$ cat config.mk
export PLATFORM = asap7
export DESIGN_NAME = fifo_uart_tx
export DESIGN_NICKNAME = d
export VERILOG_FILES = /design/src/rtl/fifo_uart_pkg.sv /design/src/rtl/fifo_uart_tx_baud_gen.sv /design/src/rtl/fifo_uart_tx.sv
export SDC_FILE = /design/constraint.sdc
export NUM_CORES = 1
export LEC_CHECK = 0
export BUFFER_PORTS_ARGS = -buffer_cell BUFx2_ASAP7_75t_R
export CORE_ASPECT_RATIO = 1.4
export CORE_UTILIZATION = 61
export CORNER = BC
export DETAILED_ROUTE_END_ITERATION = 12
export MAX_ROUTING_LAYER = M5
export PLACE_DENSITY_LB_ADDON = 0.08
export SLEW_MARGIN = 20
export SYNTH_ARGS = -nofsm -noshare
export SYNTH_HDL_FRONTEND = slang
export SYNTH_SLANG_ARGS = --single-unit
$ cat constraint.sdc
# times in ps, capacitances in fF
create_clock -name clk -period 420 [get_ports clk]
set_clock_uncertainty 15 [all_clocks]
set_input_delay 84 -clock clk [delete_from_list [all_inputs] [get_ports clk]]
set_output_delay 84 -clock clk [all_outputs]
set_load 2 [all_outputs]
$ cat src/rtl/fifo_uart_pkg.sv
// Shared types and defaults for the FIFO-fed UART transmitter.
// Optional even parity is enabled with macro FIFO_UART_TX_PARITY_EN.
package fifo_uart_pkg;

    localparam int DEFAULT_CLKS_PER_BIT = 16;
    localparam int DEFAULT_DATA_W       = 8;

    // PARITY keeps its code in every build so the encoding never shifts.
    typedef enum logic [2:0] {
        IDLE   = 3'd0,
        POP    = 3'd1,
        LOAD   = 3'd2,
        START  = 3'd3,
        DATA   = 3'd4,
        PARITY = 3'd5,
        STOP   = 3'd6
    } tx_state_t;

endpackage

$ cat src/rtl/fifo_uart_tx_baud_gen.sv
// Baud counter: counts 0..CLKS_PER_BIT-1 and wraps, ticking on the last count.
// Held at zero (no tick) while clr is high.
module baud_gen #(
    parameter int CLKS_PER_BIT = 16
) (
    input  logic clk,
    input  logic rst,
    input  logic clr,
    output logic bit_tick
);

    localparam int CNT_W = $clog2(CLKS_PER_BIT);
    localparam logic [CNT_W-1:0] LAST = CNT_W'(CLKS_PER_BIT - 1);

    logic [CNT_W-1:0] cnt;

    always_ff @(posedge clk) begin
        if (rst || clr) begin
            cnt <= '0;
        end else if (cnt == LAST) begin
            cnt <= '0;
        end else begin
            cnt <= cnt + 1'b1;
        end
    end

    assign bit_tick = (cnt == LAST) && !clr;

endmodule

$ cat src/rtl/fifo_uart_tx.sv
// UART transmitter that pops bytes from a synchronous FIFO and sends 8N1 frames.
// Define FIFO_UART_TX_PARITY_EN to insert an even-parity bit between DATA and STOP.
module fifo_uart_tx
    import fifo_uart_pkg::*;
#(
    parameter int CLKS_PER_BIT = DEFAULT_CLKS_PER_BIT,
    parameter int DATA_W       = DEFAULT_DATA_W
) (
    input  logic              clk,
    input  logic              rst,
    input  logic              fifo_empty,
    input  logic [DATA_W-1:0] fifo_rd_data,
    output logic              fifo_rd_en,
    output logic              tx,
    output logic              busy,
    output logic              tx_done
);

    localparam int BIT_W = (DATA_W > 1) ? $clog2(DATA_W) : 1;
    localparam logic [BIT_W-1:0] LAST_BIT = BIT_W'(DATA_W - 1);

    tx_state_t         state;
    tx_state_t         state_next;
    logic [DATA_W-1:0] shreg;
    logic [BIT_W-1:0]  bit_cnt;
    logic              bit_tick;
    logic              baud_clr;
`ifdef FIFO_UART_TX_PARITY_EN
    logic              parity_bit;
`endif

    baud_gen #(
        .CLKS_PER_BIT (CLKS_PER_BIT)
    ) u_baud_gen (
        .clk      (clk),
        .rst      (rst),
        .clr      (baud_clr),
        .bit_tick (bit_tick)
    );

    always_ff @(posedge clk) begin
        if (rst) begin
            state <= IDLE;
        end else begin
            state <= state_next;
        end
    end

    always_ff @(posedge clk) begin
        if (rst) begin
            shreg   <= '0;
            bit_cnt <= '0;
`ifdef FIFO_UART_TX_PARITY_EN
            parity_bit <= 1'b0;
`endif
        end else begin
            case (state)
                LOAD: begin
                    shreg   <= fifo_rd_data;
                    bit_cnt <= '0;
`ifdef FIFO_UART_TX_PARITY_EN
                    parity_bit <= ^fifo_rd_data;
`endif
                end
                DATA: begin
                    if (bit_tick) begin
                        shreg <= shreg >> 1;
                        if (bit_cnt != LAST_BIT) begin
                            bit_cnt <= bit_cnt + 1'b1;
                        end
                    end
                end
                default: ;
            endcase
        end
    end

    always_comb begin
        state_next = state;
        fifo_rd_en = 1'b0;
        tx         = 1'b1;
        busy       = 1'b1;
        tx_done    = 1'b0;
        baud_clr   = 1'b0;
        case (state)
            IDLE: begin
                busy     = 1'b0;
                baud_clr = 1'b1;
                if (!fifo_empty) begin
                    fifo_rd_en = 1'b1;
                    state_next = POP;
                end
            end
            POP: begin
                baud_clr   = 1'b1;
                state_next = LOAD;
            end
            LOAD: begin
                baud_clr   = 1'b1;
                state_next = START;
            end
            START: begin
                tx = 1'b0;
                if (bit_tick) begin
                    state_next = DATA;
                end
            end
            DATA: begin
                tx = shreg[0];
                if (bit_tick && (bit_cnt == LAST_BIT)) begin
`ifdef FIFO_UART_TX_PARITY_EN
                    state_next = PARITY;
`else
                    state_next = STOP;
`endif
                end
            end
            PARITY: begin
`ifdef FIFO_UART_TX_PARITY_EN
                tx = parity_bit;
                if (bit_tick) begin
                    state_next = STOP;
                end
`else
                state_next = IDLE;
`endif
            end
            STOP: begin
                if (bit_tick) begin
                    tx_done    = 1'b1;
                    state_next = IDLE;
                end
            end
            default: begin
                busy       = 1'b0;
                state_next = IDLE;
            end
        endcase
        // A reset cycle already looks like IDLE on the outputs.
        if (rst) begin
            fifo_rd_en = 1'b0;
            tx         = 1'b1;
            busy       = 1'b0;
            tx_done    = 1'b0;
        end
    end

endmodule

==> metrics.md, run 1 <==
| Metric | Value |
|---|---|
| Final antenna-violating net count | `0` |
| Sum Neg Setup Slack | `0 ps` |
| Slowest Stage Delay on Critical Path | `89 ps` |
| Htree depth | `1` |
| Global-route wire length before repair | `just over 400 um` |
| Hold Buf Count CTS | `0` |
| RSZ-0062 raised after global routing | `no` |
| Share of flip-flops with an asynchronous set or reset | `0` |
| Setup ws final | `~110 ps` |
| FF+latch count, synth | `18` |
| Final number of hold-violating endpoints | `0` |
| Vias in the first global route | `about 1.1k` |
| Clock slew at reported path FFs | `~24 ps` |
| Worst-Margin Slew | `approximately 120 ps` |
| CP Max Fanout | `22` |
| Post-CTS Resized | `0` |
| Final worst-path cycle share | `0.741` |
| # diodes | `0` |
| Critical path's slowest cell | `DFFHQNx1` |
| Sequential Power Share | `0.538` |
| Min Tclk post-route | `311 ps` |
| Vias per inst | `around 6.3` |
| Cell Pwr Density | `about 8600 mW/mm^2` |
| Die W | `6.15 um` |
| CTS tree | `done` |
| Post-synthesis cell area | `approximately 15 sq um` |
| Gpl congestion | `roughly 0.62` |
| Share of layout cells above drive strength 1 | `0.357` |
| WL/cell | `around 1.5 um` |
| Number of nets in the layout | `around 140` |
| IO Count | `15` |
| Cell chosen for the clock root | `BUFx2` |
| Post-Synthesis Cells | `117` |
| Switch Pwr | `0.0000409 W` |
| Hold crit path type | `reg -> reg` |
| Crit-path leading delay family | `flip-flops` |
| Synthesis Warnings | `1` |
| Setup CP Type | `reg -> out` |
| Pin count of the biggest net entering global routing | `23` |
| Drt pass-1 iters | `3` |
| Routed WL | `246 um` |
| TritonCTS buffer count | `3` |
| Die area | `between 40 and 50 sq um` |
| Worst path buffer plus inverter count | `2` |
| Logic gate share of total power | `0.206` |
| Max Fclk | `3210 MHz` |
| # clock sinks | `18` |
| Core area | `~23 sq um` |
| WP data required | `roughly 320 ps` |
| Mean Syn Cell Area | `about 0.13 sq um` |
| Post-CTS Setup Repair Bufs | `0` |
| Post-route DRC | `0` |
| Clock network power share | `0.256` |
| Synth cell types | `26` |
| Dpl ws | `approximately 130 ps` |
| Critical path endpoint category | `output pin` |
| Final Max Tran Viols | `0` |
| Final setup viols | `0` |
| Post-synthesis sequential area ratio | `0.357` |
| Switching Fraction | `0.288` |
| Ys flop type | `DFFHQNx1` |
| Mapped Nets | `128` |
| Detailed Place HPWL | `~180 um` |
| Crit-path cells | `INVx1 -> OR3x1 -> AO21x1 -> BUFx2` |
| Worst VDD drop | `0.00330 V` |
| Rel. slew slack | `0.632` |
| Clock latency on the worst-skew pair | `about 34 ps` |
| Clock Path Buffers | `2` |
| Internal Pwr Total | `slightly above 0.0001 W` |
| Row cnt | `21` |
| Initial core utilization | `0.631` |
| Max Cap Viol | `0` |
| Gr usage total | `0.0889` |
| Via count | `~1.1k` |
| Die Ht | `about 7.8 um` |
| Status | `finished, final reports clean` |
| Worst setup SP type | `flop` |
| Syn-to-layout area delta | `12.7%` |
| Leak Pwr | `~8.9 nW` |
| Number of DRC markers in iteration 0 | `51` |
| Total congestion overflow | `0` |
| Critical Path AT | `approximately 210 ps` |
| PortBufs | `14` |
[final timing paths]
| check | slack, ps | depth (start not counted) | to | from |
|---|---|---|---|---|
| worst max-delay path | 109 | 4 | tx | state[2] |
| worst min-delay path | 22 | 1 | bit_cnt[2] | bit_cnt[2] |
| worst max register to register | 197 | 4 | shreg[0] | state[1] |
| worst min register to register | 22 | 1 | bit_cnt[2] | bit_cnt[2] |
[flip-flops by register name, summed over array words and instances (netlist names)]
register        count
shreg               8
u_baud_gen.cnt      4
bit_cnt             3
state               3
[layer usage]
layer	up-vias	global-route usage	wire, um
M4	11	0.0184	15
M7	-	-	0
M6	0	-	0
M5	0	0.0365	12
M3	47	0.138	128
M2	564	0.140	90
M1	431	-	-
[kinds of logic after synthesis]
logic type | count (synthesis) | share of synthesized area
XOR/XNOR | 2 | 0.0228
AO/OA/AOI/OAI | 36 | 0.293
AND/OR/NAND/NOR | 35 | 0.227
buffers and inverters | 26 | 0.0993
flip-flops | 18 | 0.357
[placed cells by master (no fill, tap or decap)]
master	count
NOR2x1	7
BUFx4f	1
OR5x1	3
NOR3x1	1
AND2x2	3
XOR2x2	1
AND3x1	5
XNOR2x1	1
AO211x2	1
AO221x1	7
OR4x1	3
OAI21x1	2
INVx1	17
OR3x1	6
DFFHQNx1	18
OA21x2	11
NAND2x1	4
AO32x1	2
BUFx2	17
AO21x1	2
OR3x2	1
OA211x2	8
OR2x2	1
AOI21x1	3
NAND2x2	1
[synth_stat cells, types with 2 or more instances]
cell	instances	area (sq um)
AND2x2	3	0.262
AND3x1	5	0.437
AO21x1	2	0.175
AO221x1	7	1.02
AO32x1	2	0.233
AOI21x1	3	0.350
BUFx2	7	0.510
DFFHQNx1	18	5.25
INVx1	17	0.744
NAND2x1	4	0.350
NOR2x1	7	0.612
OA211x2	8	0.933
OA21x2	11	1.12
OAI21x1	2	0.233
OR3x1	6	0.525
OR4x1	3	0.306
OR5x1	3	0.350
[stage by stage]
step	power, W	hold WS, ps	utilization	area (sq um)	instances
4_1_cts	0.000142	22.1	0.711	16.5	168
3_5_place_dp	0.000108	21.7	0.697	16.2	164
5_1_grt	0.000146	24.6	0.711	16.5	168
3_3_place_gp	0.000107	21.6	0.697	16.2	164
2_1_floorplan	0.000105	20.7	-	14.7	117
6_report	0.000142	22.1	0.711	16.5	168
[final cells by class]
type	count	area, sq um
fill	140	6.72
tap	42	1.22
timing repair buffer	14	1.02
sequential	18	5.25
inverter	17	0.744
clock buffer	4	0.335
multi-input combinational	73	7.98
[worst reg2reg max path: stages (launching register included)]
cell	delay, ps
DFFHQNx1	73
NAND2x2	37
OR3x2	43
NAND2x1	22
OA211x2	24
[power by group through the flow]
| stage | Combinational (W) | Clock, W | Sequential, W |
|---|---|---|---|
| final | 0.0000292 | 0.0000362 | 0.0000763 |
| after global routing | 0.0000306 | 0.0000385 | 0.0000765 |
| after floorplan | 0.0000297 | 0 | 0.0000756 |
| after CTS | 0.0000291 | 0.0000365 | 0.0000762 |
| after detailed placement | 0.0000290 | 0 | 0.0000788 |
| after global placement | 0.0000287 | 0 | 0.0000788 |
Note: power is estimated with default switching activity, not from simulation.
==> inputs of run 2 (changes only) <==
--- a/config.mk
+++ b/config.mk
@@ -7,7 +7,7 @@
 export LEC_CHECK = 0
 export BUFFER_PORTS_ARGS = -buffer_cell BUFx2_ASAP7_75t_R
 export CORE_ASPECT_RATIO = 1.4
-export CORE_UTILIZATION = 61
+export CORE_UTILIZATION = 56
 export CORNER = BC
 export DETAILED_ROUTE_END_ITERATION = 12
 export MAX_ROUTING_LAYER = M5
==> constraint.sdc (replaced) <==
# times in ps, capacitances in fF
create_clock -name clk -period 325 [get_ports clk]
set_clock_uncertainty 15 [all_clocks]
set_input_delay 65 -clock clk [delete_from_list [all_inputs] [get_ports clk]]
set_output_delay 65 -clock clk [all_outputs]
set_load 2 [all_outputs]
==> metrics.md, run 2 (same netlist as run 1, synthesis figures left out) <==
| Metric | Value |
|---|---|
| Status | `finished, final reports clean` |
| Filler Cells Inserted | `155 (+11%)` |
| Setup CP Type | `reg -> out` |
| # clock sinks | `18 (unchanged)` |
| Detailed Place HPWL | `189 um (+3.3%)` |
| Core area | `25.3 sq um (+8.9%)` |
| Slowest Stage Delay on Critical Path | `72 ps (-17 ps)` |
| Leak Pwr | `9.23 nW (+3.5%)` |
| Number of DRC markers in iteration 0 | `46 (-9.8%)` |
| PortBufs | `14 (unchanged)` |
| TritonCTS buffer count | `3 (unchanged)` |
| CP Max Fanout | `17 (-23%)` |
| Clock slew at reported path FFs | `23 ps (about the same)` |
| Commonest cells after routing, fill and taps aside | `18 x DFFHQNx1, 17 x INVx1, 17 x BUFx2` |
| WL/cell | `1.47 um (about the same)` |
| Die W | `6.33 um (+2.9%)` |
| Min Tclk post-route | `278 ps` |
| Reg2Reg Depth | `4 (unchanged)` |
| Worst setup SP type | `flop` |
| Final std cells w/o fill | `172 (+2.4%)` |
| Top Registers | `shreg x8, u_baud_gen.cnt x4` |
| Vias per inst | `6.20 (-1.1%)` |
| Reg-to-Reg End | `shreg[6]` |
| Htree depth | `1 (unchanged)` |
| Final number of hold-violating endpoints | `0 (unchanged)` |
| Pin count of the biggest net entering global routing | `18 (-22%)` |
| WP data required | `245 ps (-76 ps)` |
| Critical Path AT | `198 ps (-14 ps)` |
| Final setup viols | `0 (unchanged)` |
| RSZ-0062 raised after global routing | `no` |
| Critical path's slowest cell | `DFFHQNx1` |
| Placed insts | `168 (+2.4%)` |
| Total congestion overflow | `0 (unchanged)` |
| Commonest non-fill, non-tap cell in the layout | `DFFHQNx1` |
| Hold Crit Start | `bit_cnt[2]` |
| Syn-to-layout area delta | `14.3%` |
| Clock Path Buffers | `2 (unchanged)` |
| M4 wire length | `8 um (-47%)` |
| Die area | `51.0 sq um (+6.3%)` |
| WHS Endpoint | `bit_cnt[2]` |
| Row cnt | `22 (+4.8%)` |
| Rel. slew slack | `0.760 (+0.127)` |
| Hold path depth | `1 (unchanged)` |
| Largest register FFs | `8 (unchanged)` |
| Routed WL | `252 um (+2.4%)` |
| Max Fclk | `~3600 MHz` |
| Gr usage total | `0.0818 (-0.00712)` |
| Drt pass-1 iters | `2 (-1)` |
| Critical path endpoint category | `output pin` |
| Cell Pwr Density | `10900 mW/mm^2 (+28%)` |
| M2 wire length | `101 um (+12%)` |
| Number of nets in the layout | `140 (+1.4%)` |
| Via count | `1066 (+1.2%)` |
| Cell chosen for the clock root | `BUFx2` |
| Post-route DRC | `0 (unchanged)` |
| Crit path launch | `state[1]` |
| Max Cap Viol | `0 (unchanged)` |
| CTS tree | `done` |
| Biggest register | `shreg` |
| Share of layout cells above drive strength 1 | `0.367 (+0.0100)` |
| Final Max Tran Viols | `0 (unchanged)` |
| R2R setup slack | `107 ps (-90 ps)` |
| Clock latency on the worst-skew pair | `34 ps (about the same)` |
| Post-CTS Setup Repair Bufs | `0 (unchanged)` |
| Global-route wire length before repair | `433 um (+4.8%)` |
| Worst-Margin Slew | `77.0 ps (-40.7 ps)` |
| IO Count | `15 (unchanged)` |
| Worst VDD drop | `0.00413 V (+25%)` |
| Die Ht | `8.06 um (+3.3%)` |
| Hold crit path type | `reg -> reg` |
| Initial core utilization | `0.579 (-0.0515)` |
| Final antenna-violating net count | `0 (unchanged)` |
| Post-CTS Resized | `0 (unchanged)` |
| Gpl congestion | `0.571 (-8.4%)` |
| Crit-path cells | `NAND2x2 -> OR3x1 -> AO21x1 -> BUFx2` |
| Final worst-path cycle share | `0.856` |
| Hold Buf Count CTS | `0 (unchanged)` |
| Vias in the first global route | `1038 (-2.5%)` |
| Wire length on M3 | `137 um (+7.0%)` |
| # diodes | `0 (unchanged)` |
| Sum Neg Setup Slack | `0 ps (unchanged)` |
| R2r startpoint | `state[1]` |
-- run 2: metal layers --
layer  share of wire  global-route usage
M2              0.40               0.136
M5             0.024              0.0244
M4             0.032             0.00971
M6                 0                   -
M7                 0                   -
M3              0.54               0.133
-- run 2: worst max path at each step --
stage	end	slack [ps]	depth (start not counted)
2_1_floorplan	busy	95	4
3_3_place_gp	busy	74	4
3_5_place_dp	busy	72	4
4_1_cts	tx	46	4
5_1_grt	tx	38	4
6_report	tx	47	4
-- run 2: final cells by class --
cell class                      instances  area, sq um  area share
Sequential cell                        18         5.25       0.313
Timing Repair Buffer                   16         1.20      0.0712
Clock buffer                            4        0.335      0.0200
Tap cell                               44         1.28      0.0765
Inverter                               17        0.744      0.0443
Multi-Input combinational cell         73         7.98       0.475
-- run 2: critical path, delay by kind of cell, from the launching register on --
kind                   cells  cell delay (ps)
AOI/OAI and AO/OA          1               15
buffers and inverters      1               15
DFF                        1               72
and+or+nand+nor            2               61
-- run 2: per-stage QoR --
| step | hold WS, ps | total power [W] | util | cell area, sq um | setup WS, ps |
|---|---|---|---|---|---|
| 6_report | 22.4 | 0.000184 | 0.662 | 16.8 | 46.9 |
| 5_1_grt | 23.4 | 0.000188 | 0.662 | 16.8 | 37.5 |
| 4_1_cts | 22.9 | 0.000184 | 0.662 | 16.8 | 46.0 |
| 3_5_place_dp | 22.2 | 0.000139 | 0.649 | 16.4 | 72.1 |
| 3_3_place_gp | 21.9 | 0.000139 | 0.649 | 16.4 | 74.1 |
| 2_1_floorplan | 20.7 | 0.000136 | - | 14.7 | 94.8 |
-- run 2: report_power, final --
part,switching (W),internal [W]
sequential,0.00000684,0.0000916
combinational,0.0000190,0.0000187
clock,0.0000276,0.0000199
total,0.0000534,0.000130
==> inputs of run 3 (changes only) <==
==> constraint.sdc (replaced) <==
# times in ps, capacitances in fF
create_clock -name clk -period 325 [get_ports clk]
set_clock_uncertainty 15 [all_clocks]
set_input_delay 0 -clock clk [delete_from_list [all_inputs] [get_ports clk]]
set_output_delay 0 -clock clk [all_outputs]
set_load 2 [all_outputs]
==> metrics.md, run 3 (same netlist as run 1, synthesis figures left out) <==
| Metric | Value |
|---|---|
| Status | `finished, final reports clean` |
| Die Ht | `8.06 um (unchanged)` |
| Clock slew at reported path FFs | `21 ps (-2 ps)` |
| Die W | `6.33 um (unchanged)` |
| Rel. slew slack | `0.643 (-0.117)` |
| Reg2Reg Depth | `5 (+1)` |
| R2r startpoint | `u_baud_gen.cnt[0]` |
| Post-route cell area | `17.7 sq um (+5.2%)` |
| Routed WL | `257 um (+2.0%)` |
| Hold crit path type | `in -> reg` |
| Vias per inst | `6.08 (-2.0%)` |
| Post-CTS Resized | `0 (unchanged)` |
| Worst-Margin Slew | `114 ps (+37.4 ps)` |
| Clock Path Buffers | `2 (unchanged)` |
| Leak Pwr | `9.56 nW (+3.5%)` |
| Initial core utilization | `0.579 (unchanged)` |
| # clock sinks | `18 (unchanged)` |
| Drt pass-1 iters | `4 (+2)` |
| RSZ-0062 raised after global routing | `no` |
| Syn-to-layout area delta | `20.3%` |
| Final number of hold-violating endpoints | `0 (unchanged)` |
| CTS tree | `done` |
| GR peak layer | `M2` |
| Critical path endpoint category | `flop` |
| Htree depth | `1 (unchanged)` |
| Vias in the first global route | `1114 (+7.3%)` |
| Row cnt | `22 (unchanged)` |
| Worst VDD drop | `0.00375 V (-9.3%)` |
| CP Max Fanout | `13 (-4)` |
| Share of layout cells above drive strength 1 | `0.426 (+0.0583)` |
| Critical Path AT | `235 ps (+37 ps)` |
| R2R setup slack | `100 ps (-7 ps)` |
| Top Registers | `shreg x8, u_baud_gen.cnt x4` |
| Biggest register | `shreg` |
| Core area | `25.3 sq um (unchanged)` |
| Final setup viols | `0 (unchanged)` |
| Final Max Tran Viols | `0 (unchanged)` |
| Number of DRC markers in iteration 0 | `29 (-37%)` |
| Hold Buf Count CTS | `16 (+16)` |
| Detailed Place HPWL | `185 um (-2.5%)` |
| IO Count | `15 (unchanged)` |
| Number of nets in the layout | `154 (+10%)` |
| Gpl congestion | `0.567 (-0.67%)` |
| Post-route DRC | `0 (unchanged)` |
| Die area | `51.0 sq um (unchanged)` |
| Total congestion overflow | `0 (unchanged)` |
| Max Fclk | `4450 MHz (+24%)` |
| TritonCTS buffer count | `3 (unchanged)` |
| WL/cell | `1.39 um (-5.2%)` |
| M2 GRT Util | `0.147 (+0.0116)` |
| Hold Crit Start | `fifo_rd_data[7]` |
| Worst setup SP type | `flop` |
| WP data required | `336 ps (+91 ps)` |
| Post-CTS Setup Repair Bufs | `0 (unchanged)` |
| Reg-to-Reg End | `shreg[5]` |
| Final worst-path cycle share | `0.691 (-0.165)` |
| WHS Endpoint | `shreg[7]` |
| Clock latency on the worst-skew pair | `32 ps (about the same)` |
| Cell Pwr Density | `10000 mW/mm^2 (-8.2%)` |
| Sum Neg Setup Slack | `0 ps (unchanged)` |
| Hold slack | `2.04 ps (-20.3 ps)` |
| Placed Area | `16.3 sq um (-1.1%)` |
| Final antenna-violating net count | `0 (unchanged)` |
| M3 usage | `0.139 (+0.00604)` |
| Commonest non-fill, non-tap cell in the layout | `BUFx2` |
| PortBufs | `14 (unchanged)` |
| Commonest cells after routing, fill and taps aside | `33 x BUFx2, 18 x DFFHQNx1, 17 x INVx1` |
| Cell chosen for the clock root | `BUFx2` |
| Min Tclk post-route | `225 ps (-53.6 ps)` |
| # diodes | `0 (unchanged)` |
| Global-route wire length before repair | `463 um (+6.9%)` |
| M4 usage | `0.0146 (+0.00485)` |
| Gr usage total | `0.0869 (+0.00519)` |
| Pin count of the biggest net entering global routing | `23 (+5)` |
| Via count | `1124 (+5.4%)` |
| Largest register FFs | `8 (unchanged)` |
| Hold path depth | `5 (+4)` |
| Max Cap Viol | `0 (unchanged)` |
| Setup CP Type | `reg -> reg` |
| Filler Cells Inserted | `138 (-11%)` |
## run 3: cell types whose count changed in the layout (fill, tap and decap cells not counted)
cell / previous run / this run
BUFx3: 2 / 0
BUFx2: 17 / 33
BUFx4f: 1 / 0
## run 3: how the worst max path moves through the flow
stage	endpoint	slack (ps)	startpoint	depth (start not counted)
global placement	shreg[4]	107	u_baud_gen.cnt[0]	4
detailed placement	shreg[1]	103	u_baud_gen.cnt[0]	4
CTS	shreg[5]	103	u_baud_gen.cnt[0]	5
finish	shreg[5]	100	u_baud_gen.cnt[0]	5
floorplan	shreg[0]	140	u_baud_gen.cnt[0]	4
global route	tx	93	state[2]	4
## run 3: stage by stage
step           power, W  std cells  setup WS (ps)   util
4_1_cts        0.000178        185            103  0.697
2_1_floorplan  0.000136        117            140      -
5_1_grt        0.000183        185           93.5  0.697
6_report       0.000177        185            100  0.697
3_3_place_gp   0.000139        166            107  0.642
3_5_place_dp   0.000139        166            103  0.642
## run 3: final cells by class
cell class | count | area, sq um | share of cell area
well taps | 44 | 1.28 | 0.0727
flip-flops and latches | 18 | 5.25 | 0.297
multi-input cells | 73 | 7.98 | 0.452
repair buffers | 30 | 2.19 | 0.124
clock buffers | 3 | 0.219 | 0.0124
inverters | 17 | 0.744 | 0.0421
## run 3: per-layer routing
metal / up-vias / routed length [um]
M4: 14 / 13
M5: 0 / 7
M1: 463 / -
M3: 58 / 135
M7: - / 0
M6: 0 / 0
M2: 589 / 100
## run 3: critical path, cell delays in order, from the launching register on
cell and delay, ps:
DFFHQNx1 50, OR4x1 56, OR3x2 43, AO221x1 27, AOI21x1 9, BUFx2 14
## run 3: report_power, final
| part | switching, W | total [W] | internal, W |
|---|---|---|---|
| Clock | 0.0000239 | 0.0000366 | 0.0000126 |
| Sequential | 0.00000686 | 0.0000985 | 0.0000917 |
| Combinational | 0.0000202 | 0.0000423 | 0.0000221 |
| Total | 0.0000509 | 0.000177 | 0.000126 |
